<file path="src/rtl/capture_trigger.sv">
// Logic-analyzer capture/trigger stage: synchronizes and decimates the channel word, streams samples
// into a circular buffer and stops a programmed number of samples after a mask/value trigger.
// Optional macro CAPTURE_FORCE_TRIG_EN adds a force_trig input that forces the next PRE strobe to trigger.
module capture_trigger #(
  parameter int WIDTH  = 8,
  parameter int ADDR_W = 12,
  parameter int DIV_W  = 16
) (
  input  logic              clk,
  input  logic              rst_n,
  input  logic              arm,
  input  logic              abort,
  input  logic [DIV_W-1:0]  rate_div,
  input  logic [WIDTH-1:0]  trig_mask,
  input  logic [WIDTH-1:0]  trig_value,
  input  logic              trig_edge,
  input  logic [ADDR_W-1:0] post_count,
  input  logic [WIDTH-1:0]  din,
`ifdef CAPTURE_FORCE_TRIG_EN
  input  logic              force_trig,
`endif
  output logic              wr_en,
  output logic [ADDR_W-1:0] wr_addr,
  output logic [WIDTH-1:0]  wr_data,
  output logic [ADDR_W-1:0] trig_addr,
  output logic              busy,
  output logic              done
);

  typedef enum logic [1:0] {
    ST_IDLE,
    ST_PRE,
    ST_POST,
    ST_DONE
  } state_t;

  state_t            state;
  state_t            next_state;

  logic [WIDTH-1:0]  sync1;
  logic [WIDTH-1:0]  samp;
  logic [DIV_W-1:0]  count;
  logic              prev_match;
  logic [ADDR_W-1:0] remaining;
  logic [ADDR_W-1:0] next_addr;

  logic              active;
  logic              strobe;
  logic              match;
  logic              hit;
  logic              trig_hit;
  logic              do_write;
  logic              do_trig;

  assign active = (state == ST_PRE) || (state == ST_POST);
  // arm/abort pre-empt the strobe of their own cycle so no stale sample leaks into a new capture
  assign strobe = active && (count == rate_div) && !arm && !abort;
  assign match  = ((samp ^ trig_value) & trig_mask) == '0;
  assign hit    = trig_edge ? (match & ~prev_match) : match;

  // wr_addr holds the address of the write on the bus, so the next write lands one past it
  assign next_addr = wr_en ? (wr_addr + ADDR_W'(1)) : wr_addr;

`ifdef CAPTURE_FORCE_TRIG_EN
  logic force_pend;

  assign trig_hit = hit | force_pend | force_trig;

  always_ff @(posedge clk) begin
    if (!rst_n) begin
      force_pend <= 1'b0;
    end else if (abort || arm || (state != ST_PRE)) begin
      force_pend <= 1'b0;
    end else if (strobe) begin
      force_pend <= 1'b0;
    end else if (force_trig) begin
      force_pend <= 1'b1;
    end
  end
`else
  assign trig_hit = hit;
`endif

  assign busy = active;
  assign done = (state == ST_DONE);

  always_ff @(posedge clk) begin
    if (!rst_n) begin
      state <= ST_IDLE;
    end else begin
      state <= next_state;
    end
  end

  always_comb begin
    next_state = state;
    do_write   = 1'b0;
    do_trig    = 1'b0;
    if (abort) begin
      next_state = ST_IDLE;
    end else if (arm) begin
      next_state = ST_PRE;
    end else begin
      case (state)
        ST_PRE: begin
          if (strobe) begin
            do_write = 1'b1;
            if (trig_hit) begin
              do_trig    = 1'b1;
              next_state = (post_count == '0) ? ST_DONE : ST_POST;
            end
          end
        end
        ST_POST: begin
          if (strobe) begin
            do_write = 1'b1;
            if (remaining == ADDR_W'(1)) begin
              next_state = ST_DONE;
            end
          end
        end
        default: begin
          next_state = state;
        end
      endcase
    end
  end

  always_ff @(posedge clk) begin
    if (!rst_n) begin
      sync1      <= '0;
      samp       <= '0;
      count      <= '0;
      prev_match <= 1'b0;
      remaining  <= '0;
      wr_en      <= 1'b0;
      wr_addr    <= '0;
      wr_data    <= '0;
      trig_addr  <= '0;
    end else begin
      sync1 <= din;
      samp  <= sync1;
      if (abort) begin
        wr_en      <= 1'b0;
        count      <= '0;
        prev_match <= 1'b0;
      end else if (arm) begin
        wr_en      <= 1'b0;
        wr_addr    <= '0;
        remaining  <= post_count;
        count      <= '0;
        prev_match <= 1'b0;
      end else begin
        wr_en   <= do_write;
        wr_addr <= next_addr;
        if (do_write) begin
          wr_data <= samp;
        end
        if (do_trig) begin
          trig_addr <= next_addr;
        end
        if (!active || (count == rate_div)) begin
          count <= '0;
        end else begin
          count <= count + DIV_W'(1);
        end
        if (strobe) begin
          prev_match <= match;
        end
        if ((state == ST_POST) && do_write) begin
          remaining <= remaining - ADDR_W'(1);
        end
      end
    end
  end

endmodule

</file>
<file path="config.mk">
export PLATFORM = asap7
export DESIGN_NAME = capture_trigger
export DESIGN_NICKNAME = d
export VERILOG_FILES = /design/src/rtl/capture_trigger.sv
export SDC_FILE = /design/constraint.sdc
export NUM_CORES = 1
export LEC_CHECK = 0
export BUFFER_PORTS_ARGS = -buffer_cell BUFx3_ASAP7_75t_R
export CELL_PAD_IN_SITES_DETAIL_PLACEMENT = 0
export CELL_PAD_IN_SITES_GLOBAL_PLACEMENT = 1
export CORE_UTILIZATION = 48
export CORNER = TC
export DETAILED_ROUTE_END_ITERATION = 16
export PLACE_DENSITY_LB_ADDON = 0.1
export SYNTH_ARGS = -nofsm -noshare
export SYNTH_HDL_FRONTEND = slang
export SYNTH_SLANG_ARGS = --single-unit
export TNS_END_PERCENT = 30
</file>
<file path="constraint.sdc">
# times in ps, capacitances in fF
create_clock -name clk -period 710 [get_ports clk]
set_clock_uncertainty 5 [all_clocks]
set_input_delay 0 -clock clk [delete_from_list [all_inputs] [get_ports clk]]
set_output_delay 0 -clock clk [all_outputs]
set_load 10 [all_outputs]
</file>
==> out/summary.txt, run 1 <==
Die ar. - 180 um^2
Die Height - 13.4 um
Cells after DPL - 628
Initial Util - 0.498
Layout Cells excl Fill - 705
Dpl hpwl - 908 um
Max clock buf depth - 2
Unrepaired setup endpoints after global routing - false
Post-synthesis register bit count - 80
Cts bufs inserted - 9
Vias/cell - 6.64
Final ANT Viol Nets - 0
CTS tree - done
Cell chain of the critical path - XNOR2x2 > OR4x1 > OR2x2 > OR4x1 > NAND2x1 > OA211x2
Max incr delay on CP - 96 ps
Pre-antenna DRT Iters - 4
Maximum VDD drop - 1.87 mV
CP Launch Type - register
Critical path data required time - 757 ps
Hold Crit Class - in2reg
Post-Route WL - 1270 um
Yosys cell types - 32
Hold Slack - 2.93 ps
Share of post-route cells with drive strength above 1 - 0.461
Largest net degree at the start of global routing - 48
Post-route cell area - 77.8 um^2
Power Dens Cells - 3710 nW/um^2
Sequential fraction of the synthesis area - 0.373
Syn Nets - 535
Post-synthesis adder-cell area fraction - 0
Worst Tran Pin Value - 218 ps
Largest family of logic cells by synthesized area - simple AND/OR/NAND/NOR gates
Critical path's most frequent cell - OR4x1
Filler cells - 688
Die W - 13.4 um
Skew-Pair Late Insertion Delay - 65 ps
Post-Place Cell Area - 71.0 um^2
Total negative slack - 0 ps
Post-Syn Instances - 478
CP bufs+invs - 0
Xor/xnor share of the synthesized area - 0.0952
Worst path arrival time - 425 ps
Clock-pin slew on the worst setup and hold paths - 27 ps
CP max stage cell - OR4x1
Complex-gate fraction of the synthesized area - 0.203
First-pass GRT wire length - 2060 um
CTS Root Cell - BUFx4
Net count, final - 675
CTS Sinks - 80
Top Ports - 92
Synthesis Warnings - 1
Worst Setup End Kind - register
Row count - 41
WL/cell - 1.80 um
Synth Cell Area - 62.5 um^2
CP delay by family, top - simple AND/OR/NAND/NOR gates
Detailed Route Iter0 Violations - 74
Syn Area/Cell - 0.131 um^2
Placer Congestion - 0.527
Hold Fails Final Rpt - 0
Status - finished, final reports clean
H-tree depth - 3
Tot Pwr - 0.000288 W
Final setup viols - 0
GRT Total Usage - 0.0893
Worst R2R Setup Slack - 332 ps
Area Overhead vs Synth - 24.5%
Setup CP Type - reg2reg
I/O Buffers - 91
Maxcap violations - 0
CORE AREA - 126 um^2
Diode count - 0
Simple-Gate Fraction of Synth Area - 0.258
Fmax achieved - 2.65 GHz
Crit-path max FO - 19
Vias in the first global route - 4605
Count of pins over their slew limit - 0
Via Count - 4683
Remaining DRCs - 0
Min cycle time layout - 378 ps
Slew headroom - 0.319
Pleak - 73.6 nW
Period utilization - 0.532
GRT overflow - 0
[final cells by class]
cell class                      count  area (um^2)  share of cell area
Multi-Input combinational cell    317         34.8               0.447
Tap cell                           82         2.39              0.0307
Timing Repair Buffer              152         12.4               0.159
Inverter                           58         2.54              0.0326
Clock buffer                       13         2.07              0.0266
Sequential cell                    80         23.3               0.300
Clock inverter                      3        0.306             0.00394
[layer usage]
layer | wire [um] | vias up | global-route usage
M1 | - | 1910 | -
M2 | 479 | 2442 | 0.188
M3 | 624 | 263 | 0.183
M4 | 91 | 68 | 0.0230
M5 | 71 | 0 | 0.0440
M6 | 0 | 0 | 0
M7 | 0 | - | 0
[path summary, 6_finish.rpt]
| check | endpoint | startpoint | cells past startpoint |
|---|---|---|---|
| max | wr_data[0] | count[11] | 6 |
| min | remaining[10] | post_count[10] | 5 |
| min reg2reg | samp[2] | sync1[2] | 1 |
| max reg2reg | wr_data[0] | count[11] | 6 |
[where the power goes]
group | switching, W | leakage (nW) | total, W | internal (W)
Sequential | 0.00000193 | 17.6 | 0.000137 | 0.000135
Combinational | 0.0000181 | 52.7 | 0.0000412 | 0.0000230
Clock | 0.0000498 | 3.27 | 0.000110 | 0.0000606
Total | 0.0000699 | 73.6 | 0.000288 | 0.000218
[cell families (layout without fill, tap and decap cells)]
group | Yosys count | after routing
xor+xnor | 37 | 37
flops | 80 | 80
simple gates | 177 | 177
compound gates | 103 | 103
buf+inv | 81 | 226
[registers in the layout, summed over array words and instances, names as in the netlist]
signal      flops
count          16
prev_match      1
remaining      12
samp            8
state           2
sync1           8
trig_addr      12
wr_addr        12
wr_data         8
wr_en           1
[per-stage QoR]
stage / setup WS, ps / utilization
after floorplan: 391 / -
after global placement: 345 / 0.565
after detailed placement: 336 / 0.565
after CTS: 333 / 0.618
after global routing: 323 / 0.620
final: 332 / 0.620
[cells in the mapped netlist, drive strengths merged]
library cell / number / share of area
OR5: 3 / 0.0056
AND2: 29 / 0.042
BUF: 23 / 0.030
AND5: 1 / 0.0019
AO22: 7 / 0.015
OR4: 16 / 0.026
XOR2: 13 / 0.033
DFFHQN: 80 / 0.37
NAND3: 1 / 0.0026
AO21: 14 / 0.020
AOI22: 4 / 0.0093
OA31: 7 / 0.024
OAI21: 10 / 0.019
XNOR2: 24 / 0.062
AOI211: 2 / 0.0056
NOR2: 32 / 0.045
OA21: 19 / 0.031
OA211: 21 / 0.039
NAND2: 24 / 0.034
AOI221: 1 / 0.0033
AO31: 2 / 0.0075
AND3: 32 / 0.045
OR2: 5 / 0.0070
AOI21: 13 / 0.024
AND4: 10 / 0.016
INV: 58 / 0.041
AO32: 3 / 0.0056
OR3: 24 / 0.034
[worst reg2reg max path: stages, from the launching register on]
cell and delay (ps):
DFFHQNx1 75, XNOR2x2 44, OR4x1 44, OR2x2 34, OR4x1 96, NAND2x1 35
OA211x2 31
[repair_timing]
item,4_1_cts,5_1_grt
setup buffers,0,0
endpoints found under the hold margin,34,3
resized for setup,0,0
hold buffers,58,3
endpoints found under the setup margin,0,0
[placed cells by master (no fill, tap or decap), types with 7 or more instances in the layout]
| cell type | instances |
|---|---|
| AND2x2 | 28 |
| AND3x1 | 32 |
| AOI21x1 | 13 |
| XNOR2x2 | 23 |
| OR4x1 | 16 |
| XOR2x2 | 13 |
| BUFx2 | 62 |
| AO22x1 | 7 |
| BUFx3 | 91 |
| INVx1 | 58 |
| AND4x1 | 10 |
| OA211x2 | 21 |
| AO21x1 | 14 |
| OA31x2 | 7 |
| DFFHQNx1 | 80 |
| NOR2x1 | 32 |
| OR3x1 | 24 |
| BUFx4 | 9 |
| OA21x2 | 19 |
| NAND2x1 | 24 |
| OAI21x1 | 10 |
Note: power is estimated with default switching activity, not from simulation.
==> inputs of run 2 (changes only) <==
--- a/config.mk
+++ b/config.mk
@@ -8,7 +8,7 @@
 export BUFFER_PORTS_ARGS = -buffer_cell BUFx3_ASAP7_75t_R
 export CELL_PAD_IN_SITES_DETAIL_PLACEMENT = 0
 export CELL_PAD_IN_SITES_GLOBAL_PLACEMENT = 1
-export CORE_UTILIZATION = 48
+export CORE_UTILIZATION = 40
 export CORNER = TC
 export DETAILED_ROUTE_END_ITERATION = 16
 export PLACE_DENSITY_LB_ADDON = 0.1
==> constraint.sdc (replaced) <==
# times in ps, capacitances in fF
create_clock -name clk -period 320 [get_ports clk]
set_clock_uncertainty 5 [all_clocks]
set_input_delay 0 -clock clk [delete_from_list [all_inputs] [get_ports clk]]
set_output_delay 0 -clock clk [all_outputs]
set_load 10 [all_outputs]
==> run 2 against run 1 <==
Global-route usage shrank 0.97 points. Highest routed layer unchanged. Largest power group unchanged. Critical endpoint is now trig_addr[8]. Sequential cell count is the same. Via count grew 3.3%. Worst setup slack lost 330 ps. Largest cell class unchanged.
==> out/summary.txt, run 2 (same netlist as run 1, synthesis figures left out) <==
Status - finished, final reports clean (unchanged)
Unrepaired setup endpoints after global routing - true (was false)
Final worst setup slack - 5.00 ps (was 332 ps)
M4 Wirelength - 93 um (was 91 um)
I/O Buffers - 91 (unchanged)
Final core utilization - 0.535 (was 0.620)
Max incr delay on CP - 60 ps (was 96 ps)
Slew headroom - 0.662 (was 0.319)
GRT overflow - 0 (unchanged)
Area Overhead vs Synth - 29.2% (was 24.5%)
Worst Hold Path EP - remaining[7] (was remaining[10])
Worst R2R Setup Slack - 5 ps (was 332 ps)
Worst hold path depth - 5 (unchanged)
WL/cell - 1.80 um (about the same)
Cts bufs inserted - 9 (unchanged)
First-pass GRT wire length - 2150 um (was 2060 um)
Critical path's most frequent cell - OR3x1 (was OR4x1)
Setup CP Type - reg2reg (unchanged)
Top Ports - 92 (unchanged)
Final setup viols - 0 (unchanged)
Max clock buf depth - 2 (unchanged)
CP max stage cell - DFFHQNx1 (was OR4x1)
Worst Tran Pin Value - 108 ps (was 218 ps)
Reg2reg end - trig_addr[8] (was wr_data[0])
Hold path start - rst_n (was post_count[10])
M3 WL post-DR - 657 um (was 624 um)
Remaining DRCs - 0 (unchanged)
CTS Sinks - 80 (unchanged)
Cells after DPL - 674 (was 628)
Skew-Pair Late Insertion Delay - 64 ps (was 65 ps)
Diode count - 0 (unchanged)
Maximum VDD drop - 2.01 mV (was 1.87 mV)
Vias/cell - 6.44 (was 6.64)
Pleak - 80.5 nW (was 73.6 nW)
Worst path arrival time - 370 ps (was 425 ps)
Fmax achieved - 3.17 GHz (was 2.65 GHz)
Vias in the first global route - 4688 (was 4605)
CP Launch Type - register (unchanged)
Hold Fails Final Rpt - 0 (unchanged)
Top reg by flops - count (unchanged)
H-tree depth - 3 (unchanged)
Cell chain of the critical path - XNOR2x2 > OR4x1 > OR2x2 > OR3x1 > BUFx3 > OR3x1 > OA211x2 (was XNOR2x2 > OR4x1 > OR2x2 > OR4x1 > NAND2x1 > OA211x2)
Share of post-route cells with drive strength above 1 - 0.492 (was 0.461)
Maxcap violations - 0 (unchanged)
Min cycle time layout - 315 ps (was 378 ps)
Total negative slack - 0 ps (unchanged)
Layout Cells excl Fill - 751 (was 705)
Post-Route WL - 1350 um (was 1270 um)
Row count - 45 (was 41)
Final ANT Viol Nets - 0 (unchanged)
Pre-antenna DRT Iters - 4 (unchanged)
R2R depth - 7 (was 6)
Net count, final - 715 (was 675)
Placer Congestion - 0.527 (about the same)
Crit-path max FO - 8 (was 19)
Die ar. - 210 um^2 (was 180 um^2)
Die Height - 14.5 um (was 13.4 um)
Detailed Route Iter0 Violations - 72 (was 74)
Power Dens Cells - 7100 nW/um^2 (was 3710 nW/um^2)
Largest net degree at the start of global routing - 23 (was 48)
Max reg flops - 16 (unchanged)
Critical path data required time - 375 ps (was 757 ps)
Dpl hpwl - 997 um (was 908 um)
Most frequent cells in the layout - BUFx3, DFFHQNx1, BUFx2 (unchanged)
Leading cell type in the layout, fill and taps excluded - BUFx3 (unchanged)
GRT Total Usage - 0.0796 (was 0.0893)
Via Count - 4837 (was 4683)
CORE AREA - 151 um^2 (was 126 um^2)
R2r startpoint - count[7] (was count[11])
Setup slack at placement - 5.94 ps (was 336 ps)
Worst Setup End Kind - register (unchanged)
Die W - 14.5 um (was 13.4 um)
Period utilization - 0.984 (was 0.532)
M2 WL - 541 um (was 479 um)
Initial Util - 0.414 (was 0.498)
Count of pins over their slew limit - 0 (unchanged)
Hold Slack - 1.35 ps (was 2.93 ps)
CTS Root Cell - BUFx4 (unchanged)
Hold Crit Class - in2reg (unchanged)
Clock-pin slew on the worst setup and hold paths - 24 ps (was 27 ps)
CTS tree - done (unchanged)
[run 2: changes by cell type in the layout (fill, tap and decap cells not counted), sizes merged]
| cell | previous run | this run |
|---|---|---|
| BUF | 165 | 204 |
| INV | 61 | 60 |
[run 2: critical path, delay by kind of cell (launching register included)]
family	cells	cell delay, ps
xor+xnor	1	39
flops	1	60
compound gates	1	35
buf+inv	1	30
simple gates	4	142
[run 2: stage by stage]
| step | power [W] | cell area (um^2) |
|---|---|---|
| after floorplan | 0.000372 | 62.5 |
| after global placement | 0.000396 | 74.6 |
| after detailed placement | 0.000396 | 74.6 |
| after CTS | 0.000575 | 80.2 |
| after global routing | 0.000589 | 80.7 |
| final | 0.000573 | 80.7 |
[run 2: cell type report]
cell class | count | area (um^2)
clock buffer | 12 | 1.31
clock inverter | 2 | 0.175
fill | 823 | 70.2
inverter | 58 | 2.54
multi-input combinational | 317 | 34.8
sequential | 80 | 23.3
tap | 90 | 2.62
timing repair buffer | 192 | 16.0
[run 2: worst max-delay path by stage]
stage / endpoint / depth (start not counted) / from
after CTS: trig_addr[8] / 7 / count[12]
after detailed placement: trig_addr[0] / 7 / count[12]
after floorplan: trig_addr[0] / 7 / count[11]
final: trig_addr[8] / 7 / count[7]
after global placement: trig_addr[8] / 7 / count[11]
after global routing: trig_addr[8] / 7 / count[15]
[run 2: power breakdown]
group	total [W]	switching [W]	internal, W
clock network	0.000177	0.000101	0.0000757
registers	0.000303	0.00000369	0.000299
logic	0.0000936	0.0000413	0.0000522
[run 2: layer usage]
metal | track usage | share of wire | vias to the layer above
M2 | 0.174 | 0.40 | 2580
M3 | 0.159 | 0.49 | 206
M6 | 0 | 0 | 0
M7 | 0 | 0 | -
M1 | - | - | 1988
M5 | 0.0348 | 0.046 | 0
M4 | 0.0209 | 0.069 | 63
[run 2: what timing repair did]
action,CTS,global route
gates resized for setup,0,0
hold buffers,57,1
hold endpoints to repair,40,1
setup endpoints to repair,0,8
setup buffers,0,5
==> inputs of run 3 (changes only) <==
--- a/config.mk
+++ b/config.mk
@@ -8,8 +8,9 @@
 export BUFFER_PORTS_ARGS = -buffer_cell BUFx3_ASAP7_75t_R
 export CELL_PAD_IN_SITES_DETAIL_PLACEMENT = 0
 export CELL_PAD_IN_SITES_GLOBAL_PLACEMENT = 1
-export CORE_UTILIZATION = 40
+export CORE_UTILIZATION = 41
 export CORNER = TC
+export CTS_BUF_LIST = BUFx4_ASAP7_75t_R
 export DETAILED_ROUTE_END_ITERATION = 16
 export PLACE_DENSITY_LB_ADDON = 0.1
 export SYNTH_ARGS = -nofsm -noshare
==> run 3 against run 2 <==
Critical endpoint is now trig_addr[6]. Routed wire length shrank 1.1%. Critical path depth is the same. Sequential cell count is the same. Worst setup slack lost 4.6 ps. Utilization grew 0.78 points. Combinational power grew 2%. Highest routed layer unchanged.
==> out/summary.txt, run 3 (same netlist as run 1, synthesis figures left out) <==
Setup CP Type - reg2reg (unchanged)
Leading cell type in the layout, fill and taps excluded - BUFx3 (unchanged)
Clock-pin slew on the worst setup and hold paths - 25 ps (was 24 ps)
Detailed Route Iter0 Violations - 73 (was 72)
Pleak - 81.0 nW (was 80.5 nW)
Most frequent cells in the layout - BUFx3, DFFHQNx1, BUFx2 (unchanged)
Final ANT Viol Nets - 0 (unchanged)
First-pass GRT wire length - 2210 um (was 2150 um)
Cells after DPL - 673 (was 674)
Final setup viols - 0 (unchanged)
Max reg flops - 16 (unchanged)
Cts bufs inserted - 9 (unchanged)
Largest net degree at the start of global routing - 42 (was 23)
Crit path from - count[6] (was count[7])
R2r startpoint - count[6] (was count[7])
Top reg by flops - count (unchanged)
Row count - 45 (unchanged)
WL/cell - 1.76 um (was 1.80 um)
CP bufs+invs - 1 (unchanged)
CTS Root Cell - BUFx4 (unchanged)
Min cycle time layout - 320 ps (was 315 ps)
CORE AREA - 150 um^2 (was 151 um^2)
Unrepaired setup endpoints after global routing - true (unchanged)
Max clock buf depth - 2 (unchanged)
Hold path start - post_count[10] (was rst_n)
Critical path's most frequent cell - OR3x1 (unchanged)
CTS tree - done (unchanged)
Diode count - 0 (unchanged)
Die W - 14.3 um (was 14.5 um)
Critical path data required time - 375 ps (about the same)
Die ar. - 206 um^2 (was 210 um^2)
Area Overhead vs Synth - 30.0% (was 29.2%)
Net count, final - 722 (was 715)
Hold Crit Class - in2reg (unchanged)
Pre-antenna DRT Iters - 3 (was 4)
Top Ports - 92 (unchanged)
Worst Setup End Kind - register (unchanged)
Skew-Pair Late Insertion Delay - 65 ps (was 64 ps)
CP Launch Type - register (unchanged)
H-tree depth - 3 (unchanged)
Count of pins over their slew limit - 0 (unchanged)
Max incr delay on CP - 60 ps (about the same)
Share of post-route cells with drive strength above 1 - 0.501 (was 0.492)
Slew headroom - 0.625 (was 0.662)
Cell chain of the critical path - XNOR2x2 > OR4x1 > OR2x2 > OR3x1 > BUFx3 > OR3x1 > OA211x2 (unchanged)
CTS Sinks - 80 (unchanged)
Post-Route WL - 1340 um (was 1350 um)
Power Dens Cells - 6920 nW/um^2 (was 7100 nW/um^2)
CP max stage cell - DFFHQNx1 (unchanged)
Layout Cells excl Fill - 760 (was 751)
Hold Fails Final Rpt - 0 (unchanged)
CP delay by family, top - simple AND/OR/NAND/NOR gates (unchanged)
Vias in the first global route - 4790 (was 4688)
Period utilization - 0.999 (was 0.984)
Crit-path max FO - 8 (unchanged)
Worst Tran Pin Value - 120 ps (was 108 ps)
Fmax achieved - 3.13 GHz (was 3.17 GHz)
Maximum VDD drop - 1.80 mV (was 2.01 mV)
Placer Congestion - 0.531 (was 0.527)
Dpl hpwl - 986 um (was 997 um)
Vias/cell - 6.36 (was 6.44)
GRT Total Usage - 0.0823 (was 0.0796)
Remaining DRCs - 0 (unchanged)
GRT overflow - 0 (unchanged)
Status - finished, final reports clean (unchanged)
Worst path arrival time - 374 ps (was 370 ps)
Die Height - 14.3 um (was 14.5 um)
Initial Util - 0.418 (was 0.414)
I/O Buffers - 91 (unchanged)
Maxcap violations - 0 (unchanged)
Via Count - 4832 (was 4837)
Total negative slack - 0 ps (unchanged)
-- run 3: what timing repair did --
item	in CTS	in global routing
setup buffers	0	4
hold buffers	66	1
gates resized for setup	0	2
pin swaps	2	8
endpoints found under the setup margin	8	18
endpoints found under the hold margin	39	1
-- run 3: metrics by stage --
stage | util | setup slack [ps] | instance area, um^2 | power (W) | hold slack (ps)
floorplan | - | 1.06 | 62.5 | 0.000372 | 1.05
global placement | 0.498 | 8.32 | 74.6 | 0.000396 | 16.5
detailed placement | 0.498 | 3.96 | 74.6 | 0.000396 | 16.6
CTS | 0.540 | 0.0480 | 80.8 | 0.000564 | 0.0626
global route | 0.543 | -6.38 | 81.2 | 0.000578 | 0.390
finish | 0.543 | 0.391 | 81.2 | 0.000562 | 3.35
-- run 3: power by group --
| group | switching [W] | internal [W] |
|---|---|---|
| registers | 0.00000375 | 0.000299 |
| logic | 0.0000417 | 0.0000535 |
| clock network | 0.000106 | 0.0000576 |
| total | 0.000152 | 0.000410 |
-- run 3: path summary, 6_finish.rpt --
check                                endpoint  slack, ps  cells past startpoint
worst min register to register        samp[2]         42                      1
worst max-delay path             trig_addr[6]        0.4                      7
worst min-delay path            remaining[10]          3                      5
worst max register to register   trig_addr[6]        0.4                      7
-- run 3: routing by layer --
layer / global-route usage / wire [um] / up-vias
M7: 0 / 0 / -
M6: 0 / 0 / 0
M5: 0.0329 / 56 / 0
M4: 0.0194 / 74 / 61
M3: 0.167 / 655 / 205
M2: 0.181 / 552 / 2562
M1: - / - / 2004
-- run 3: tightest hold or removal path: stages --
cell and delay, ps:
BUFx2 15, BUFx3 16, AO22x1 20, AND3x1 15, OA21x2 22
-- run 3: final cells by class --
class / instances / area [um^2]
inverters: 58 / 2.54
multi-input cells: 317 / 34.8
well taps: 90 / 2.62
clock inverters: 7 / 0.467
flip-flops and latches: 80 / 23.3
clock buffers: 9 / 0.919
repair buffers: 199 / 16.5
fillers: 827 / 68.4
